The PDK used here is ASAP7 with modified .lib files: the timing, capacitance and power values were changed, while the .lef, .gds and wire RC files are unchanged. All results below are for the modified .lib, and differ from what the original PDK gives.

[config.mk]
export PLATFORM = asap7
export DESIGN_NAME = cpu_imem_loader
export DESIGN_NICKNAME = d
export VERILOG_FILES = /design/src/rtl/cpu_pkg.sv /design/src/rtl/cpu_loader_wordpack.sv /design/src/rtl/cpu_imem_loader.sv
export SDC_FILE = /design/constraint.sdc
export NUM_CORES = 1
export LEC_CHECK = 0
export ABC_AREA = 1
export BC_NLDM_LIB_FILES = /design/modified/asap7sc7p5t_AO_RVT_FF_nldm_211120.lib /design/modified/asap7sc7p5t_INVBUF_RVT_FF_nldm_220122.lib /design/modified/asap7sc7p5t_OA_RVT_FF_nldm_211120.lib /design/modified/asap7sc7p5t_SIMPLE_RVT_FF_nldm_211120.lib /design/modified/asap7sc7p5t_SEQ_RVT_FF_nldm_220123.lib
export BUFFER_PORTS_ARGS = -buffer_cell BUFx4_ASAP7_75t_R
export CORE_ASPECT_RATIO = 0.75
export CORE_MARGIN = 1
export CORE_UTILIZATION = 50
export CORNER = BC
export CTS_CLUSTER_SIZE = 24
export DETAILED_ROUTE_END_ITERATION = 8
export GPL_ROUTABILITY_DRIVEN = 1
export GPL_TIMING_DRIVEN = 0
export PLACE_DENSITY = 0.75
export SYNTH_ARGS = -nofsm -noshare
export SYNTH_HDL_FRONTEND = slang
export SYNTH_SLANG_ARGS = --single-unit
[constraint.sdc]
# times in ps, capacitances in fF
create_clock -name clk -period 240 [get_ports clk]
set_input_delay 72 -clock clk [delete_from_list [all_inputs] [get_ports clk]]
set_output_delay 72 -clock clk [all_outputs]
set_load 2 [all_outputs]
[src/rtl/cpu_pkg.sv]
// Shared CPU definitions: loader FSM states and instruction memory size.
// Imported by the boot loader and by cpu_instrmem.
package cpu_pkg;

    // 64 KB of 32-bit words in cpu_instrmem
    localparam int IMEM_MAX_WORDS = 16384;

    typedef enum logic [2:0] {
        IDLE,
        LEN_LO,
        LEN_HI,
        DATA,
        CKSUM,
        DONE,
        ERR
    } ldr_state_e;

endpackage

[src/rtl/cpu_loader_wordpack.sv]
// Byte-to-word packer for the imem loader: 2-bit byte counter, LE shift
// register, running XOR of payload bytes and a registered word_rdy pulse.
// Ports: clk, rst_n, byte_en/byte_in (accepted payload byte), last_byte
// (next byte completes a word), word, word_rdy, xsum.
module cpu_loader_wordpack (
    input  logic        clk,
    input  logic        rst_n,
    input  logic        byte_en,
    input  logic [7:0]  byte_in,
    output logic        last_byte,
    output logic [31:0] word,
    output logic        word_rdy,
    output logic [7:0]  xsum
);

    logic [1:0]  cnt;
    logic [31:0] sh;

    assign last_byte = (cnt == 2'd3);
    assign word      = sh;

    // Bytes enter at the top and shift down, so after four bytes the
    // first one sits in [7:0]. word_rdy fires the cycle after the 4th
    // byte, when sh holds the whole word.
    always_ff @(posedge clk or negedge rst_n) begin
        if (!rst_n) begin
            cnt      <= 2'd0;
            sh       <= 32'd0;
            xsum     <= 8'd0;
            word_rdy <= 1'b0;
        end else begin
            word_rdy <= byte_en && last_byte;
            if (byte_en) begin
                cnt  <= cnt + 2'd1;
                sh   <= {byte_in, sh[31:8]};
                xsum <= xsum ^ byte_in;
            end
        end
    end

endmodule

[src/rtl/cpu_imem_loader.sv]
// Boot loader: fills cpu_instrmem from a host byte stream (len16, payload,
// xor checksum) and holds the core in reset until the image verifies.
// Ports: clk, rst_n, in_valid/in_data/in_ready (host bytes), mem_we,
// mem_addr, mem_wdata (imem write), loaded_words, done, err, cpu_rst_n.
module cpu_imem_loader
    import cpu_pkg::*;
#(
    parameter int                ADDR_W    = 16,
    parameter int                MAX_WORDS = IMEM_MAX_WORDS,
    parameter logic [ADDR_W-1:0] BASE_ADDR = '0
) (
    input  logic              clk,
    input  logic              rst_n,
    input  logic              in_valid,
    input  logic [7:0]        in_data,
    output logic              in_ready,
    output logic              mem_we,
    output logic [ADDR_W-1:0] mem_addr,
    output logic [31:0]       mem_wdata,
    output logic [15:0]       loaded_words,
    output logic              done,
    output logic              err,
    output logic              cpu_rst_n
);

    ldr_state_e  state;
    ldr_state_e  state_nxt;

    logic        acc;
    logic        pay_en;
    logic [7:0]  len_lo;
    logic [15:0] len;
    logic [15:0] len_full;
    logic [15:0] wcnt;
    logic        last_byte;
    logic        word_rdy;
    logic [31:0] word;
    logic [7:0]  xsum;
    logic        last_word;

    assign acc      = in_valid && in_ready;
    assign pay_en   = acc && (state == DATA);
    assign len_full = {in_data, len_lo};
    // len >= 1 whenever we are in DATA
    assign last_word = (wcnt == len - 16'd1);

    cpu_loader_wordpack u_pack (
        .clk       (clk),
        .rst_n     (rst_n),
        .byte_en   (pay_en),
        .byte_in   (in_data),
        .last_byte (last_byte),
        .word      (word),
        .word_rdy  (word_rdy),
        .xsum      (xsum)
    );

    assign mem_we    = word_rdy;
    assign mem_wdata = word;

    always_comb begin
        state_nxt = state;
        in_ready  = 1'b0;
        unique case (state)
            IDLE: begin
                state_nxt = LEN_LO;
            end
            LEN_LO: begin
                in_ready = 1'b1;
                if (acc) state_nxt = LEN_HI;
            end
            LEN_HI: begin
                in_ready = 1'b1;
                if (acc) begin
                    if ({1'b0, len_full} > 17'(MAX_WORDS))
                        state_nxt = ERR;
                    else if (len_full == 16'd0)
                        state_nxt = CKSUM;
                    else
                        state_nxt = DATA;
                end
            end
            DATA: begin
                in_ready = 1'b1;
                if (pay_en && last_byte && last_word)
                    state_nxt = CKSUM;
            end
            CKSUM: begin
                in_ready = 1'b1;
                if (acc)
                    state_nxt = (in_data == xsum) ? DONE : ERR;
            end
            DONE: state_nxt = DONE;
            ERR:  state_nxt = ERR;
            default: state_nxt = ERR;
        endcase
    end

    always_ff @(posedge clk or negedge rst_n) begin
        if (!rst_n) begin
            state <= IDLE;
        end else begin
            state <= state_nxt;
        end
    end

    always_ff @(posedge clk or negedge rst_n) begin
        if (!rst_n) begin
            len_lo <= 8'd0;
            len    <= 16'd0;
            wcnt   <= 16'd0;
        end else begin
            if (acc && state == LEN_LO) len_lo <= in_data;
            if (acc && state == LEN_HI) len    <= len_full;
            if (pay_en && last_byte)    wcnt   <= wcnt + 16'd1;
        end
    end

    // Address and count advance after the write so that during mem_we
    // they reflect the word being written.
    always_ff @(posedge clk or negedge rst_n) begin
        if (!rst_n) begin
            mem_addr     <= BASE_ADDR;
            loaded_words <= 16'd0;
        end else if (mem_we) begin
            mem_addr     <= mem_addr + ADDR_W'(4);
            loaded_words <= loaded_words + 16'd1;
        end
    end

    always_ff @(posedge clk or negedge rst_n) begin
        if (!rst_n) begin
            done      <= 1'b0;
            err       <= 1'b0;
            cpu_rst_n <= 1'b0;
        end else begin
            done      <= (state_nxt == DONE);
            err       <= (state_nxt == ERR);
            cpu_rst_n <= (state_nxt == DONE);
        end
    end

endmodule

[asap7_excerpts/config.mk]
# Excerpt of asap7/config.mk
# The design's config.mk overrides what is set with ?=.
export DONT_USE_CELLS          = *x1p*_ASAP7* *xp*_ASAP7*
export DONT_USE_CELLS          += SDF* ICG*
export IO_PLACER_H             ?= M4
export IO_PLACER_V             ?= M5
export PLACE_DENSITY ?= 0.60
export MIN_ROUTING_LAYER       ?= M2
export MIN_CLK_ROUTING_LAYER   ?= M4
export MAX_ROUTING_LAYER       ?= M7
[asap7_excerpts/tech.lef]
# Excerpt of asap7/lef/asap7_tech_1x_201209.lef
LAYER M2
  TYPE ROUTING ;
  DIRECTION HORIZONTAL ;
  WIDTH 0.018 ;
  PITCH 0.045 0.036 ;
END M2
LAYER M3
  TYPE ROUTING ;
  DIRECTION VERTICAL ;
  PITCH 0.036 ;
  WIDTH 0.018 ;
END M3
LAYER M4
  TYPE ROUTING ;
  DIRECTION HORIZONTAL ;
  PITCH 0.048 ;
  WIDTH 0.024 ;
END M4
LAYER M5
  TYPE ROUTING ;
  DIRECTION VERTICAL ;
  PITCH 0.048 ;
  WIDTH 0.024 ;
END M5
LAYER M6
  TYPE ROUTING ;
  DIRECTION HORIZONTAL ;
  PITCH 0.064 ;
  WIDTH 0.032 ;
END M6
LAYER M7
  TYPE ROUTING ;
  DIRECTION VERTICAL ;
  PITCH 0.064 ;
  WIDTH 0.032 ;
  TYPE ROUTING ;
  DIRECTION VERTICAL ;
END M7
# Excerpt of asap7/lef/asap7sc7p5t_28_R_1x_220121a.lef
SITE asap7sc7p5t
  CLASS CORE ;
  SIZE 0.054 BY 0.270 ;
END asap7sc7p5t
[asap7_excerpts/setRC.tcl]
# Excerpt of asap7/setRC.tcl
# kohm/um and fF/um, for estimates until the routed wires are extracted.
set_layer_rc -layer M2 -resistance 4.62311E-02 -capacitance 1.84542E-01
set_layer_rc -layer M3 -resistance 3.63251E-02 -capacitance 1.53955E-01
set_layer_rc -layer M4 -resistance 2.03083E-02 -capacitance 1.89434E-01
set_layer_rc -layer M5 -resistance 1.93005E-02 -capacitance 1.71593E-01
set_layer_rc -layer M6 -resistance 1.18619E-02 -capacitance 1.76146E-01
set_layer_rc -layer M7 -resistance 1.25311E-02 -capacitance 1.47030E-01
set_wire_rc -signal -resistance 3.23151E-02 -capacitance 1.73323E-01
set_wire_rc -clock -resistance 5.13971E-02 -capacitance 1.44549E-01
[asap7_excerpts/modified/cells.lib]
/* modified .lib (not the original values) */
/* Excerpt of the modified library that the flow read. It holds, for a selection of cell families,
   the type with the most total area after synthesis of the first run. Some cells of the worst setup
   path after synthesis of the first run are included. Delay tables are given for some arcs of that
   path, cut to the rows and columns near its slews and loads. Of an arc's conditions, only those
   that set its delay on the path are kept. The other tables are samples, cut to their first index
   points. All files have the units and conditions of the first. Everything else is left out. */
/* /design/modified/asap7sc7p5t_AO_RVT_FF_nldm_211120.lib (modified) */
library (asap7sc7p5t_AO_RVT_FF_nldm_211120) {
  delay_model : table_lookup;
  capacitive_load_unit (1,ff);
  leakage_power_unit : "1pW";
  time_unit : "1ps";
  voltage_unit : "1V";
  input_threshold_pct_fall : 50;
  input_threshold_pct_rise : 50;
  nom_voltage : 0.77;
  output_threshold_pct_fall : 50;
  output_threshold_pct_rise : 50;
  slew_lower_threshold_pct_fall : 10;
  slew_lower_threshold_pct_rise : 10;
  slew_upper_threshold_pct_fall : 90;
  slew_upper_threshold_pct_rise : 90;
  lu_table_template (delay_template_7x7_x1) {
    variable_1 : input_net_transition;
    variable_2 : total_output_net_capacitance;
  }
  cell (AO21x1_ASAP7_75t_R) {
    area : 0.08748;
    leakage_power () {
      value : 60.6912;
    }
    pin (Y) {
      direction : output;
      function : "(A1 * A2) + (B)";
      timing () {
        related_pin : "A1";
        timing_sense : positive_unate;
        timing_type : combinational;
        cell_rise (delay_template_7x7_x1) {
          index_1 ("5, 10, 20");
          index_2 ("0.72, 1.44, 2.88");
          values ( \
            "9.96746, 11.8062, 15.0998", \
            "10.6772, 12.519, 15.8081", \
            "11.8522, 13.7277, 17.0519" \
          );
        }
      }
    }
    pin (A1) {
      direction : input;
      capacitance : 0.682009;
      rise_capacitance : 0.682009;
      fall_capacitance : 0.672757;
    }
    pin (A2) {
      direction : input;
      capacitance : 0.69759;
      rise_capacitance : 0.69759;
      fall_capacitance : 0.697401;
    }
    pin (B) {
      direction : input;
      capacitance : 0.697909;
      rise_capacitance : 0.6895;
      fall_capacitance : 0.697909;
    }
  }
}
/* /design/modified/asap7sc7p5t_INVBUF_RVT_FF_nldm_220122.lib (modified) */
library (asap7sc7p5t_INVBUF_RVT_FF_nldm_211120) {
  lu_table_template (delay_template_7x7_x1) {
    variable_1 : input_net_transition;
    variable_2 : total_output_net_capacitance;
  }
  cell (BUFx2_ASAP7_75t_R) {
    area : 0.0729;
    leakage_power () {
      value : 42.6195;
    }
    pin (Y) {
      direction : output;
      function : "A";
      timing () {
        related_pin : "A";
        timing_sense : positive_unate;
        timing_type : combinational;
        cell_rise (delay_template_7x7_x1) {
          index_1 ("5, 10");
          index_2 ("1.44, 2.88");
          values ( \
            "10.0097, 11.8137", \
            "11.2125, 13.0119" \
          );
        }
      }
    }
    pin (A) {
      direction : input;
      capacitance : 0.628976;
      rise_capacitance : 0.628976;
      fall_capacitance : 0.62861;
    }
  }
  cell (INVx1_ASAP7_75t_R) {
    area : 0.04374;
    leakage_power () {
      value : 27.3976;
    }
    pin (Y) {
      direction : output;
      function : "!A";
      timing () {
        related_pin : "A";
        timing_sense : negative_unate;
        timing_type : combinational;
        cell_rise (delay_template_7x7_x1) {
          index_1 ("5, 10");
          index_2 ("1.44, 2.88, 5.76");
          values ( \
            "3.90805, 6.01623, 10.1743", \
            "4.82483, 6.92351, 11.1033" \
          );
        }
      }
    }
    pin (A) {
      direction : input;
      capacitance : 0.64953;
      rise_capacitance : 0.649494;
      fall_capacitance : 0.64953;
    }
  }
  cell (INVx4_ASAP7_75t_R) {
    area : 0.08748;
    pin (Y) {
      direction : output;
      function : "!A";
      timing () {
        related_pin : "A";
        timing_sense : negative_unate;
        timing_type : combinational;
        cell_rise (delay_template_7x7_x1) {
          index_1 ("20, 40");
          index_2 ("2.88, 5.76");
          values ( \
            "4.60193, 6.24756", \
            "6.09851, 8.27255" \
          );
        }
      }
    }
    pin (A) {
      direction : input;
      capacitance : 2.46364;
      rise_capacitance : 2.46364;
      fall_capacitance : 2.46013;
    }
  }
}
/* /design/modified/asap7sc7p5t_OA_RVT_FF_nldm_211120.lib (modified) */
library (asap7sc7p5t_OA_RVT_FF_nldm_211120) {
  lu_table_template (delay_template_7x7_x1) {
    variable_1 : input_net_transition;
    variable_2 : total_output_net_capacitance;
  }
  cell (OA21x2_ASAP7_75t_R) {
    area : 0.10206;
    leakage_power () {
      value : 81.6912;
    }
    pin (Y) {
      direction : output;
      function : "(A1 * B) + (A2 * B)";
      timing () {
        related_pin : "A1";
        timing_sense : positive_unate;
        timing_type : combinational;
        cell_rise (delay_template_7x7_x1) {
          index_1 ("5, 10");
          index_2 ("1.44, 2.88");
          values ( \
            "15.3067, 17.7833", \
            "16.737, 19.2141" \
          );
        }
      }
    }
    pin (A1) {
      direction : input;
      capacitance : 0.636908;
      rise_capacitance : 0.628424;
      fall_capacitance : 0.636908;
    }
    pin (A2) {
      direction : input;
      capacitance : 0.667945;
      rise_capacitance : 0.667945;
      fall_capacitance : 0.667874;
    }
    pin (B) {
      direction : input;
      capacitance : 0.655411;
      rise_capacitance : 0.655411;
      fall_capacitance : 0.64813;
    }
  }
}
/* /design/modified/asap7sc7p5t_SIMPLE_RVT_FF_nldm_211120.lib (modified) */
library (asap7sc7p5t_SIMPLE_RVT_FF_nldm_250407) {
  lu_table_template (delay_template_7x7) {
    variable_1 : input_net_transition;
    variable_2 : total_output_net_capacitance;
  }
  power_lut_template (power_template_7x7) {
    variable_1 : input_transition_time;
    variable_2 : total_output_net_capacitance;
  }
  cell (AND2x2_ASAP7_75t_R) {
    area : 0.08748;
    cell_leakage_power : 80.4228;
    leakage_power () {
      value : 80.4228;
    }
    pin (Y) {
      direction : output;
      function : "(A * B)";
      timing () {
        related_pin : "A";
        timing_sense : positive_unate;
        timing_type : combinational;
        cell_rise (delay_template_7x7) {
          index_1 ("5, 10");
          index_2 ("1.44, 2.88, 5.76");
          values ( \
            "12.9006, 15.1096, 18.9201", \
            "13.7617, 15.9686, 19.774" \
          );
        }
      }
    }
    pin (A) {
      direction : input;
      capacitance : 0.51463;
      rise_capacitance : 0.51463;
      fall_capacitance : 0.504355;
    }
    pin (B) {
      direction : input;
      capacitance : 0.52508;
      rise_capacitance : 0.524286;
      fall_capacitance : 0.52508;
    }
  }
  cell (NAND2x1_ASAP7_75t_R) {
    area : 0.08748;
    cell_leakage_power : 58.4182;
    leakage_power () {
      value : 58.4182;
    }
    pin (Y) {
      direction : output;
      function : "(!A) + (!B)";
    }
    pin (A) {
      direction : input;
      capacitance : 0.960292;
      rise_capacitance : 0.960292;
      fall_capacitance : 0.930326;
    }
    pin (B) {
      direction : input;
      capacitance : 0.961689;
      rise_capacitance : 0.960257;
      fall_capacitance : 0.961689;
    }
  }
  cell (NAND2x2_ASAP7_75t_R) {
    area : 0.1458;
    pin (Y) {
      direction : output;
      function : "(!A) + (!B)";
      timing () {
        related_pin : "B";
        timing_sense : negative_unate;
        timing_type : combinational;
        cell_rise (delay_template_7x7) {
          index_1 ("5, 10, 20");
          index_2 ("1.44, 2.88, 5.76");
          values ( \
            "6.2157, 8.27364, 12.1844", \
            "7.76451, 9.84106, 13.7705", \
            "9.96689, 12.7055, 17.0696" \
          );
        }
      }
    }
    pin (A) {
      direction : input;
      capacitance : 1.86819;
      rise_capacitance : 1.86819;
      fall_capacitance : 1.81221;
    }
    pin (B) {
      direction : input;
      capacitance : 1.97737;
      rise_capacitance : 1.97398;
      fall_capacitance : 1.97737;
    }
  }
  cell (NOR2x1_ASAP7_75t_R) {
    area : 0.08748;
    cell_leakage_power : 28.4412;
    leakage_power () {
      value : 28.4412;
    }
    pin (Y) {
      direction : output;
      function : "(!A * !B)";
      internal_power () {
        related_pin : "B";
        rise_power (power_template_7x7) {
          index_1 ("5, 10, 20");
          index_2 ("0.72, 1.44, 2.88");
          values ( \
            "0.507016, 0.518733, 0.528157", \
            "0.493989, 0.503706, 0.516511", \
            "0.491687, 0.496617, 0.504784" \
          );
        }
      }
    }
    pin (A) {
      direction : input;
      capacitance : 1.03497;
      rise_capacitance : 1.00011;
      fall_capacitance : 1.03497;
    }
    pin (B) {
      direction : input;
      capacitance : 1.04898;
      rise_capacitance : 1.04898;
      fall_capacitance : 1.04712;
    }
  }
  cell (NOR2x2_ASAP7_75t_R) {
    area : 0.1458;
    pin (Y) {
      direction : output;
      function : "(!A * !B)";
      timing () {
        related_pin : "B";
        timing_sense : negative_unate;
        timing_type : combinational;
        cell_fall (delay_template_7x7) {
          index_1 ("10, 20");
          index_2 ("1.44, 2.88, 5.76, 11.52");
          values ( \
            "4.75666, 6.06324, 8.38979, 12.8997", \
            "5.89709, 7.62498, 10.3929, 14.9681" \
          );
        }
      }
    }
    pin (A) {
      direction : input;
      capacitance : 2.00289;
      rise_capacitance : 1.93684;
      fall_capacitance : 2.00289;
    }
    pin (B) {
      direction : input;
      capacitance : 2.11525;
      rise_capacitance : 2.11525;
      fall_capacitance : 2.11124;
    }
  }
  cell (NOR3x2_ASAP7_75t_R) {
    area : 0.2916;
    pin (Y) {
      direction : output;
      function : "(!A * !B * !C)";
      timing () {
        related_pin : "A";
        timing_sense : negative_unate;
        timing_type : combinational;
        cell_fall (delay_template_7x7) {
          index_1 ("5, 10, 20");
          index_2 ("2.88, 5.76");
          values ( \
            "5.79759, 8.16103", \
            "6.75253, 9.14258", \
            "8.43124, 11.1502" \
          );
        }
      }
    }
    pin (A) {
      direction : input;
      capacitance : 2.75545;
      rise_capacitance : 2.75545;
      fall_capacitance : 2.74545;
    }
    pin (B) {
      direction : input;
      capacitance : 2.69367;
      rise_capacitance : 2.59948;
      fall_capacitance : 2.69367;
    }
    pin (C) {
      direction : input;
      capacitance : 2.50029;
      rise_capacitance : 2.39867;
      fall_capacitance : 2.50029;
    }
  }
  cell (OR5x1_ASAP7_75t_R) {
    area : 0.11664;
    cell_leakage_power : 32.671;
    leakage_power () {
      value : 32.671;
    }
    pin (Y) {
      direction : output;
      function : "(A) + (B) + (C) + (D) + (E)";
      timing () {
        related_pin : "A";
        timing_sense : positive_unate;
        timing_type : combinational;
        cell_rise (delay_template_7x7) {
          index_1 ("5, 10, 20");
          index_2 ("0.72, 1.44, 2.88");
          values ( \
            "11.6962, 13.7859, 17.5781", \
            "13.1783, 15.2677, 19.0691", \
            "15.63, 17.7418, 21.5584" \
          );
        }
      }
    }
    pin (A) {
      direction : input;
      capacitance : 0.652441;
      rise_capacitance : 0.652441;
      fall_capacitance : 0.650251;
    }
    pin (B) {
      direction : input;
      capacitance : 0.60085;
      rise_capacitance : 0.587747;
      fall_capacitance : 0.60085;
    }
    pin (C) {
      direction : input;
      capacitance : 0.598545;
      rise_capacitance : 0.584806;
      fall_capacitance : 0.598545;
    }
    pin (D) {
      direction : input;
      capacitance : 0.599012;
      rise_capacitance : 0.584206;
      fall_capacitance : 0.599012;
    }
    pin (E) {
      direction : input;
      capacitance : 0.645896;
      rise_capacitance : 0.630147;
      fall_capacitance : 0.645896;
    }
  }
  cell (TIEHIx1_ASAP7_75t_R) {
    area : 0.04374;
    cell_leakage_power : 0.570798;
    leakage_power () {
      value : 0.570798;
    }
    pin (H) {
      direction : output;
      function : "1";
    }
  }
  cell (XOR2x1_ASAP7_75t_R) {
    area : 0.17496;
    pin (Y) {
      direction : output;
      function : "(A * !B) + (!A * B)";
      timing () {
        related_pin : "A";
        timing_sense : positive_unate;
        timing_type : combinational;
        when : "!B";
        cell_rise (delay_template_7x7) {
          index_1 ("5, 10, 20");
          index_2 ("0.72, 1.44");
          values ( \
            "7.94797, 9.23899", \
            "8.88454, 10.1663", \
            "10.3814, 11.6624" \
          );
        }
      }
    }
    pin (A) {
      direction : input;
      capacitance : 1.41137;
      rise_capacitance : 1.41137;
      fall_capacitance : 1.40079;
    }
    pin (B) {
      direction : input;
      capacitance : 1.40844;
      rise_capacitance : 1.40844;
      fall_capacitance : 1.35748;
    }
  }
  cell (XOR2x2_ASAP7_75t_R) {
    area : 0.16038;
    cell_leakage_power : 113.558;
    leakage_power () {
      value : 113.558;
    }
    pin (Y) {
      direction : output;
      function : "(A * !B) + (!A * B)";
      internal_power () {
        related_pin : "B";
        rise_power (power_template_7x7) {
          index_1 ("5, 10, 20");
          index_2 ("1.44, 2.88");
          values ( \
            "1.02391, 1.0346", \
            "1.01421, 1.02707", \
            "1.00872, 1.02078" \
          );
        }
      }
    }
    pin (A) {
      direction : input;
      capacitance : 0.826536;
      rise_capacitance : 0.762537;
      fall_capacitance : 0.826536;
    }
    pin (B) {
      direction : input;
      capacitance : 0.897844;
      rise_capacitance : 0.897844;
      fall_capacitance : 0.892416;
    }
  }
}
/* /design/modified/asap7sc7p5t_SEQ_RVT_FF_nldm_220123.lib (modified) */
library (asap7sc7p5t_SEQ_RVT_FF_nldm_220123) {
  lu_table_template (delay_template_7x7) {
    variable_1 : input_net_transition;
    variable_2 : total_output_net_capacitance;
  }
  power_lut_template (passive_power_template_7x1) {
    variable_1 : input_transition_time;
  }
  cell (DFFASRHQNx1_ASAP7_75t_R) {
    area : 0.37908;
    leakage_power () {
      value : 101.056;
    }
    pin (QN) {
      direction : output;
      function : "IQN";
      timing () {
        related_pin : "CLK";
        timing_sense : non_unate;
        timing_type : rising_edge;
        cell_rise (delay_template_7x7) {
          index_1 ("5, 10, 20");
          index_2 ("0.72, 1.44");
          values ( \
            "37.3133, 40.8806", \
            "38.8436, 42.421", \
            "41.5785, 45.1563" \
          );
        }
      }
    }
    pin (CLK) {
      direction : input;
      capacitance : 0.417616;
      rise_capacitance : 0.417616;
      fall_capacitance : 0.417455;
      internal_power () {
        when : "(!D * !RESETN * !SETN * !QN)";
        rise_power (passive_power_template_7x1) {
          index_1 ("5, 10, 20");
          values ( \
            "0.257565, 0.253838, 0.250228" \
          );
        }
      }
    }
    pin (D) {
      direction : input;
      capacitance : 0.517446;
      rise_capacitance : 0.517446;
      fall_capacitance : 0.515024;
    }
    pin (RESETN) {
      direction : input;
      capacitance : 0.666414;
      rise_capacitance : 0.666414;
      fall_capacitance : 0.664251;
    }
    pin (SETN) {
      direction : input;
      capacitance : 0.966502;
      rise_capacitance : 0.964551;
      fall_capacitance : 0.966502;
    }
    ff (IQN,IQNN) {
      clear : "!SETN";
      clocked_on : "CLK";
      next_state : "!D";
      preset : "!RESETN";
    }
  }
}
The following results are with the modified .lib, not the original.
# == Use of the excerpt's cells after synthesis of the first run ==
# synth_cell_usage
cell_type,n,area_um2
DFFASRHQNx1,118,44.731
NOR2x1,124,10.848
XOR2x2,58,9.302
AO21x1,67,5.861
INVx1,130,5.686
NAND2x1,22,1.925
NOR3x2,5,1.458
XOR2x1,6,1.050
BUFx2,14,1.021
NOR2x2,7,1.021
NAND2x2,6,0.875
AND2x2,9,0.787
OA21x2,3,0.306
INVx4,2,0.175
OR5x1,1,0.117
TIEHIx1,1,0.044
other types (14),80,10.658
total,653,95.864

# == Slew, load and delay along the worst setup path after synthesis of the first run ==
# OpenSTA, ideal clock, no wires.
# synth_launch
path_type,input to register
port_arrival_ps,72.0
# synth_path_arcs
cell_type,arc,edge_in_out,input_transition_ps,output_load_fF,cell_delay_ps,t_out_ps
INVx1,A -> Y,fall -> rise,0.0,5.65,9.1,81.1
NOR3x2,B -> Y,rise -> fall,19.2,8.84,14.5,95.6
INVx4,A -> Y,fall -> rise,20.5,4.23,5.4,101.0
NOR3x2,B -> Y,rise -> fall,6.5,2.80,7.1,108.1
NAND2x2,B -> Y,fall -> rise,13.9,4.57,13.4,121.4
NOR3x2,A -> Y,rise -> fall,19.5,3.31,8.8,130.2
NAND2x2,B -> Y,fall -> rise,15.2,3.53,12.3,142.5
NOR2x2,B -> Y,rise -> fall,16.0,3.77,7.8,150.3
NAND2x2,B -> Y,fall -> rise,13.1,2.66,10.4,160.7
XOR2x1,A -> Y,rise -> rise,14.0,0.52,9.1,169.8
# synth_capture
arrival_time_ps,169.8
required_ps,225.2
path_slack_ps,55.4

The following results are with the modified .lib, not the original.
==> summary.txt, run 1 <==
outcome: complete, no violations
Max IR drop VDD: 5.881 mV
final worst slack: 11.29 ps
drt pass-1 iters: 4
Achievable Freq: 4372 MHz
count of pins over their slew limit: 0
GRT Total Usage: 7.829%
endpoints failing hold: 0
first-pass GRT wire length: 2.532 mm
ANT nets after route: 0
count leader, synth: INVx1
Clock Latency Late Sink: 51 ps
simple-gate share of the synthesized area: 24.27%
largest net degree at the start of global routing: 119
PD cells: 10740 nW/µm²
Synth cell types: 30
register area share after synthesis: 46.66%
Critical R2R Capture: err
GRT overflow: 0
Final setup violation count: 0
Sink Count: 118
detailed-route wire length per cell: 1.591 µm
# hold bufs at CTS: 0
initial drt markers: 101
cts repair resizes: 0
Async S/R FF share, synth: 100.0%
CTS tree: done
Compound-Gate Fraction of Synth Area: 8.350%
delay of the slowest critical-path stage: 59 ps
Placer Congestion: 0.5260
Area Overhead vs Synth: 20.93%
slowest CP cell: DFFASRHQNx1
Reg2Reg Depth: 15
Worst setup endpoint: in_ready
DP HPWL: 1.190 mm
CP Launch Point: state[0]
largest family of logic cells by synthesized area: simple AND/OR/NAND/NOR gates
critical path launch point type: register
Cell Area, Synth: 95.86 µm²
DR vias/cell: 5.957
TNS Setup: 0 ps
Post-Place Setup Slack: 25.70 ps
vias in the first global route: 5363
Yosys top cell area share: 46.66%
Fillers: 1015
fraction of layout cells with a size suffix above 1: 27.16%
Starting Density: 50.66%
number of max-cap violations: 0
CP max FO: 5
ranking of synthesized cells by area: DFFASRHQNx1, NOR2x1, XOR2x2
Reg-to-Reg Start: len[1]
Setup Crit Path Kind: reg2out
Die Area: 251.7 µm²
area of the multi-input gates: 43.55 µm²
XOR/XNOR Fraction of Synth Area: 12.81%
Post-CTS Setup Inserts: 0
measured slew at the worst slew-check pin: 229.8 ps
post-synthesis adder-cell area fraction: 0%
crit path capture type: primary output
Max Buffers Root-to-Sink: 2
P_leak: 37.96 nW
RSZ-0062 raised after global routing: false
clock skew: 4.814 ps
Core ar.: 189.2 µm²
post-route cell area: 115.9 µm²
Critical Path RT: 168 ps
input/output buffers: 77
cts bufs inserted: 17
Slew headroom: 28.19%
WP depth: 3
I/O Pins: 80
ant diodes: 0
CTS root buf: BUFx4
NumNets Final: 878
row count: 44
drt total wl: 1.540 mm
sequential cell area: 44.73 µm²
delay-heaviest family, CP: flip-flops
syn avg cell area: 0.1468 µm²
die span in x: 17.99 µm
Die H: 13.99 µm
hold crit path type: in2async
H-tree Lvls: 4
ys flop type: DFFASRHQNx1
crit path cell chain: NAND2x1 > XOR2x2 > BUFx4
number of synthesized register bits: 118
clock slew at reported path FFs: 8 ps
Synth area leader: DFFASRHQNx1
commonest cells in the netlist: INVx1, NOR2x1, DFFASRHQNx1
flop2flop setup slack: 45 ps
via count: 5766
fin crit period: 228.7 ps
final period utilization: 95.30%
placed cell area: 111.5 µm²
Gate Count Post-Synth: 653
yosys warns: 1
Critical Path AT: 157 ps
crit path buf inv count: 1
DR DRC count: 0
worst min path at each step:
stage	end	slack [ps]	cells after the start
after floorplan	wcnt[14]	35	1
after CTS	len[13]	36	2
after global placement	wcnt[14]	37	1
final	loaded_words[14]	25	1
after global routing	len[13]	35	2
after detailed placement	wcnt[14]	37	1
flip-flops by register name, summed over array words and instances (netlist names):
name,count
cpu_rst_n,1
err,1
len,16
len_lo,8
loaded_words,16
mem_addr,14
state,3
u_pack.cnt,2
u_pack.word,32
u_pack.word_rdy,1
u_pack.xsum,8
wcnt,16
report_power, final:
part           leakage, nW  internal [W]  switching [W]
Sequential            7.22      0.000439      0.0000200
Clock                 2.15      0.000323       0.000299
Combinational         28.6     0.0000707      0.0000928
placed cells by master (no fill, tap or decap), types with 7 or more instances in the layout:
cell type,n
AND2x2,9
AND4x1,7
AO21x1,67
AOI21x1,11
BUFx10,16
BUFx2,15
BUFx4,78
DFFASRHQNx1,118
INVx1,130
INVx2,13
INVx3,7
NAND2x1,22
NOR2x1,124
NOR2x2,7
NOR3x1,21
TIEHIx1,118
XNOR2x2,12
XOR2x2,58
layer usage:
| metal | part of all wire [%] | vias up | GRT usage [%] | wire (µm) |
|---|---|---|---|---|
| M2 | 44 | 3173 | 20.05 | 674 |
| M1 | - | 2250 | - | - |
| M3 | 44 | 291 | 13.73 | 676 |
| M7 | 0 | - | 0 | 0 |
| M4 | 10 | 52 | 2.790 | 156 |
| M6 | 0 | 0 | 0 | 0 |
| M5 | 2.1 | 0 | 2.232 | 32 |
final cells by class:
type	count	share of cell area (%)
Sequential cell	118	38.59
Multi-Input combinational cell	377	37.57
Timing Repair Buffer	77	6.779
Inverter	142	5.584
Tie cell	120	4.528
Clock buffer	19	3.069
Tap cell	88	2.214
Buffer	14	0.8804
Clock inverter	13	0.7924
kinds of logic (layout without fill, tap and decap cells):
logic type	Yosys count	in the layout
AND/OR/NAND/NOR	216	216
buffers and inverters	156	265
flip-flops	118	118
AO/OA/AOI/OAI	85	85
XOR/XNOR	76	76
other	2	120
stage by stage:
| stage | hold slack (ps) | total power (W) | util, % | std cells |
|---|---|---|---|---|
| finish | 25.19 | 0.001245 | 61.26 | 968 |
| global route | 34.77 | 0.001289 | 61.26 | 968 |
| CTS | 36.40 | 0.001253 | 61.26 | 968 |
| detailed placement | 36.68 | 0.0006289 | 58.89 | 936 |
| global placement | 36.63 | 0.0006276 | 58.89 | 936 |
| floorplan | 35.36 | 0.0005802 | - | 771 |
(Power assumes the default switching activity.)
==> inputs of run 2 (changes only) <==
--- a/config.mk
+++ b/config.mk
@@ -16,7 +16,7 @@
 export DETAILED_ROUTE_END_ITERATION = 8
 export GPL_ROUTABILITY_DRIVEN = 1
 export GPL_TIMING_DRIVEN = 0
-export PLACE_DENSITY = 0.75
+export PLACE_DENSITY = 0.78
 export SYNTH_ARGS = -nofsm -noshare
 export SYNTH_HDL_FRONTEND = slang
 export SYNTH_SLANG_ARGS = --single-unit
==> constraint.sdc (replaced) <==
# times in ps, capacitances in fF
create_clock -name clk -period 190 [get_ports clk]
set_input_delay 57 -clock clk [delete_from_list [all_inputs] [get_ports clk]]
set_output_delay 57 -clock clk [all_outputs]
set_load 2 [all_outputs]
The following results are with the modified .lib, not the original.
==> summary.txt, run 2 (synthesized netlist as in run 1, its figures left out) <==
outcome: finished, violations left
failing checks: setup timing
DR vias/cell: 5.934
detailed-route wire length per cell: 1.614 µm
post-route cell area: 118.0 µm²
die span in x: 17.99 µm
clock skew: 3.022 ps
crit path buf inv count: 1
measured slew at the worst slew-check pin: 232.8 ps
PD cells: 13180 nW/µm²
M4 Use GR: 2.977%
final period utilization: 100.3%
vias in the first global route: 5540
first-pass GRT wire length: 2.599 mm
count of pins over their slew limit: 0
delay-heaviest family, CP: flip-flops
ANT nets after route: 0
M4 WL post-DR: 167 µm
DR DRC count: 0
delay of the slowest critical-path stage: 44 ps
leading cell type in the layout, fill and taps excluded: INVx1
Achievable Freq: 5247 MHz
RSZ-0062 raised after global routing: true
largest net degree at the start of global routing: 119
number of max-cap violations: 0
WL M3: 735 µm
Core ar.: 189.2 µm²
clock slew at reported path FFs: 8 ps
drt total wl: 1.595 mm
# hold bufs at CTS: 0
Clock Latency Late Sink: 48 ps
commonest cells after routing, fill and taps aside: INVx1, NOR2x1, DFFASRHQNx1, TIEHIx1, BUFx4
Die H: 13.99 µm
wl on M2: 659 µm
DP HPWL: 1.197 mm
Final setup violation count: 1
Max Buffers Root-to-Sink: 2
Critical Path AT: 134 ps
I/O Pins: 80
fin crit period: 190.6 ps
row count: 44
initial drt markers: 135
ant diodes: 0
crit path cell chain: NAND2x1 > XOR2x2 > BUFx6f
Inst Count DP: 936
CP max FO: 2
slowest CP cell: DFFASRHQNx1
CTS root buf: BUFx4
NumNets Final: 899
Placer Congestion: 0.5226
grt M2 use: 20.47%
via count: 5863
final worst slack: -0.5961 ps
Setup Crit Path Kind: reg2out
max reg flops: 32
cts bufs inserted: 17
GRT M3 Usage: 14.13%
fraction of layout cells with a size suffix above 1: 29.33%
H-tree Lvls: 4
crit path capture type: primary output
Starting Density: 50.66%
GRT Total Usage: 8.013%
Sink Count: 118
CTS tree: done
end-of-flow core utilization: 62.37%
Critical Path RT: 133 ps
placed cell area: 111.5 µm²
Die Area: 251.7 µm²
non-filler cells, final: 988
Slew headroom: 27.24%
input/output buffers: 77
GR peak layer: M2
critical path launch point type: register
Max IR drop VDD: 5.785 mV
hold crit path type: in2async
Area Overhead vs Synth: 23.13%
P_leak: 39.27 nW
endpoints failing hold: 0
GRT overflow: 0
drt pass-1 iters: 3
run 2: cell count changes in the layout (fill, tap and decap cells not counted), sizes merged:
cell,before,now
BUF,110,133
INV,155,152
run 2: layout make-up:
class                           count  area, µm²
Buffer                             14      1.021
Clock buffer                       21      3.703
Clock inverter                     10     0.6415
Fill cell                         945      71.21
Inverter                          142      6.474
Multi-Input combinational cell    377      43.92
Sequential cell                   118      44.73
Tap cell                           88      2.566
Tie cell                          120      5.249
Timing Repair Buffer               98      9.739
run 2: per-layer routing:
layer,vias up,part of all wire (%)
M2,3214,41
M6,0,0
M5,0,2.1
M4,48,10
M1,2291,-
M3,310,46
M7,-,0
run 2: per-stage QoR:
step	hold WS (ps)	power [W]	setup TNS, ps	worst slack (ps)
final	13.75	0.001556	-0.5961	-0.5961
after global placement	36.68	0.0007925	-18.34	-6.538
after detailed placement	37.76	0.0007943	-21.40	-7.692
after floorplan	35.36	0.0007329	0	9.010
after CTS	22.35	0.001560	-2.067	-2.067
after global routing	21.17	0.001613	-13.31	-6.907
run 2: final timing paths:
check | from | endpoint | slack, ps | cells after the start
min in group clk | in_data[4] | len[12] | 24 | 2
min | rst_n | loaded_words[15] | 14 | 1
max | state[1] | in_ready | -0.6 | 3
max reg2reg | len[0] | err | 5 | 14
min reg2reg | wcnt[14] | wcnt[14] | 37 | 1
max in group asynchronous | rst_n | u_pack.word[28] | 98 | 1
run 2: timing repair:
action | in CTS | in global routing
setup buffers | 4 | 17
resized for setup | 2 | 5
pin swaps | 3 | 12
setup endpoints to repair | 3 | 10
run 2: power by group:
group	leakage, nW	total, W	switching [W]	internal [W]
registers	7.22	0.000581	0.0000258	0.000555
logic	30.0	0.000210	0.000119	0.0000910
clock network	2.01	0.000765	0.000357	0.000408
total	39.3	0.00156	0.000502	0.00105
==> inputs of run 3 (changes only) <==
--- a/config.mk
+++ b/config.mk
@@ -12,6 +12,7 @@
 export CORE_MARGIN = 1
 export CORE_UTILIZATION = 50
 export CORNER = BC
+export CTS_BUF_LIST = BUFx4_ASAP7_75t_R
 export CTS_CLUSTER_SIZE = 24
 export DETAILED_ROUTE_END_ITERATION = 8
 export GPL_ROUTABILITY_DRIVEN = 1
@@ -20,3 +21,4 @@
 export SYNTH_ARGS = -nofsm -noshare
 export SYNTH_HDL_FRONTEND = slang
 export SYNTH_SLANG_ARGS = --single-unit
+export TNS_END_PERCENT = 1
==> constraint.sdc (replaced) <==
# times in ps, capacitances in fF
create_clock -name clk -period 190 [get_ports clk]
set_input_delay 57 -clock clk [delete_from_list [all_inputs] [get_ports clk]]
set_output_delay 57 -clock clk [all_outputs]
set_load 1 [all_outputs]
The following results are with the modified .lib, not the original.
==> summary.txt, run 3 (synthesized netlist as in run 1, its figures left out) <==
endpoints failing hold: 0
I/O Pins: 80
input/output buffers: 77
ant diodes: 0
critical path launch point type: register
Placer Congestion: 0.5226
placed cell area: 111.5 µm²
drt pass-1 iters: 4
Die H: 13.99 µm
outcome: complete, no violations
# hold bufs at CTS: 0
Setup Crit Path Kind: reg2out
leading cell type in the layout, fill and taps excluded: INVx1
CTS root buf: BUFx4
Die Area: 251.7 µm²
Final setup violation count: 0
fin crit period: 185.7 ps
row count: 44
first-pass GRT wire length: 2.586 mm
Starting Density: 50.66%
Max IR drop VDD: 4.125 mV
DR DRC count: 0
via count: 5858
final period utilization: 97.72%
GRT overflow: 0
Clock Latency Late Sink: 44 ps
cts bufs inserted: 17
measured slew at the worst slew-check pin: 225.0 ps
ANT nets after route: 0
detailed-route wire length per cell: 1.614 µm
Critical Path AT: 129 ps
DR vias/cell: 6.002
CP max FO: 7
drt total wl: 1.575 mm
vias in the first global route: 5530
Achievable Freq: 5386 MHz
crit path capture type: primary output
commonest cells after routing, fill and taps aside: INVx1, NOR2x1, DFFASRHQNx1, TIEHIx1, BUFx4
PD cells: 11220 nW/µm²
clock skew: 4.996 ps
fraction of layout cells with a size suffix above 1: 28.38%
count of pins over their slew limit: 0
die span in x: 17.99 µm
initial drt markers: 157
number of max-cap violations: 0
RSZ-0062 raised after global routing: true
GRT Total Usage: 7.991%
Core ar.: 189.2 µm²
Fillers: 970
area of the multi-input gates: 43.97 µm²
Slew headroom: 29.70%
Max Buffers Root-to-Sink: 2
max reg flops: 32
Critical Path RT: 133 ps
hold crit path type: in2async
post-route cell area: 115.4 µm²
P_leak: 37.69 nW
minimum hold slack: 26.36 ps
DP HPWL: 1.197 mm
NumNets Final: 887
largest net degree at the start of global routing: 119
clock slew at reported path FFs: 12 ps
Sink Count: 118
CTS tree: done
Area Overhead vs Synth: 20.41%
sequential cell area: 44.73 µm²
H-tree Lvls: 4
[run 3: cell count changes in the layout (fill, tap and decap cells not counted), sizes merged]
cell | before | now
BUF | 133 | 120
INV | 152 | 153
[run 3: final cells by class]
class                      instances  share of cell area [%]
buffer                            14                  0.8842
sequential                       118                   38.75
tie                              120                   4.547
clock buffer                      20                   1.768
clock inverter                    11                  0.5937
tap                               88                   2.223
multi-input combinational        377                   38.10
timing repair buffer              86                   7.528
inverter                         142                   5.608
[run 3: stage by stage]
stage	power [W]	util (%)	std cells	setup slack, ps	TNS, ps
6_report	0.001296	60.99	976	4.323	0
5_1_grt	0.001350	60.99	976	-1.563	-3.625
4_1_cts	0.001302	60.49	970	0.03134	0
3_5_place_dp	0.0007883	58.89	936	-7.692	-21.40
3_3_place_gp	0.0007864	58.89	936	-6.538	-18.34
2_1_floorplan	0.0007269	-	771	9.010	0
[run 3: what timing repair did]
action / in CTS / in global routing
endpoints found under the hold margin: 0 / 0
gates resized for setup: 2 / 6
endpoints found under the setup margin: 3 / 10
setup buffers: 3 / 6
pin swaps: 1 / 8
[run 3: metal layers]
layer  global-route usage, %  wire length (µm)  up-vias
M1                         -                 -     2268
M2                     20.48               646     3216
M3                     14.06               713      324
M4                     2.837               179       50
M5                     2.183                35        0
M6                         0                 0        0
M7                         0                 0        -
[run 3: path summary, 6_finish.rpt]
kind                       cells past startpoint         endpoint  slack [ps]             from
max                                            3         in_ready           4         state[2]
min in group clk                               2          len[12]          27       in_data[4]
min reg2reg                                    1         wcnt[14]          37         wcnt[14]
max in group asynchronous                      1  u_pack.word[28]          93            rst_n
max reg2reg                                   10     mem_addr[15]           6  u_pack.word_rdy
min                                            1  loaded_words[9]          26            rst_n
[run 3: report_power, final]
group	internal [W]	switching, W
sequential	0.000552	0.0000257
combinational	0.0000910	0.000113
clock	0.000201	0.000313
total	0.000844	0.000452
[run 3: critical path, stage by stage (launching register included)]
cell and delay, ps:
DFFASRHQNx1 53, INVx4 9, XOR2x2 16, BUFx6f 8
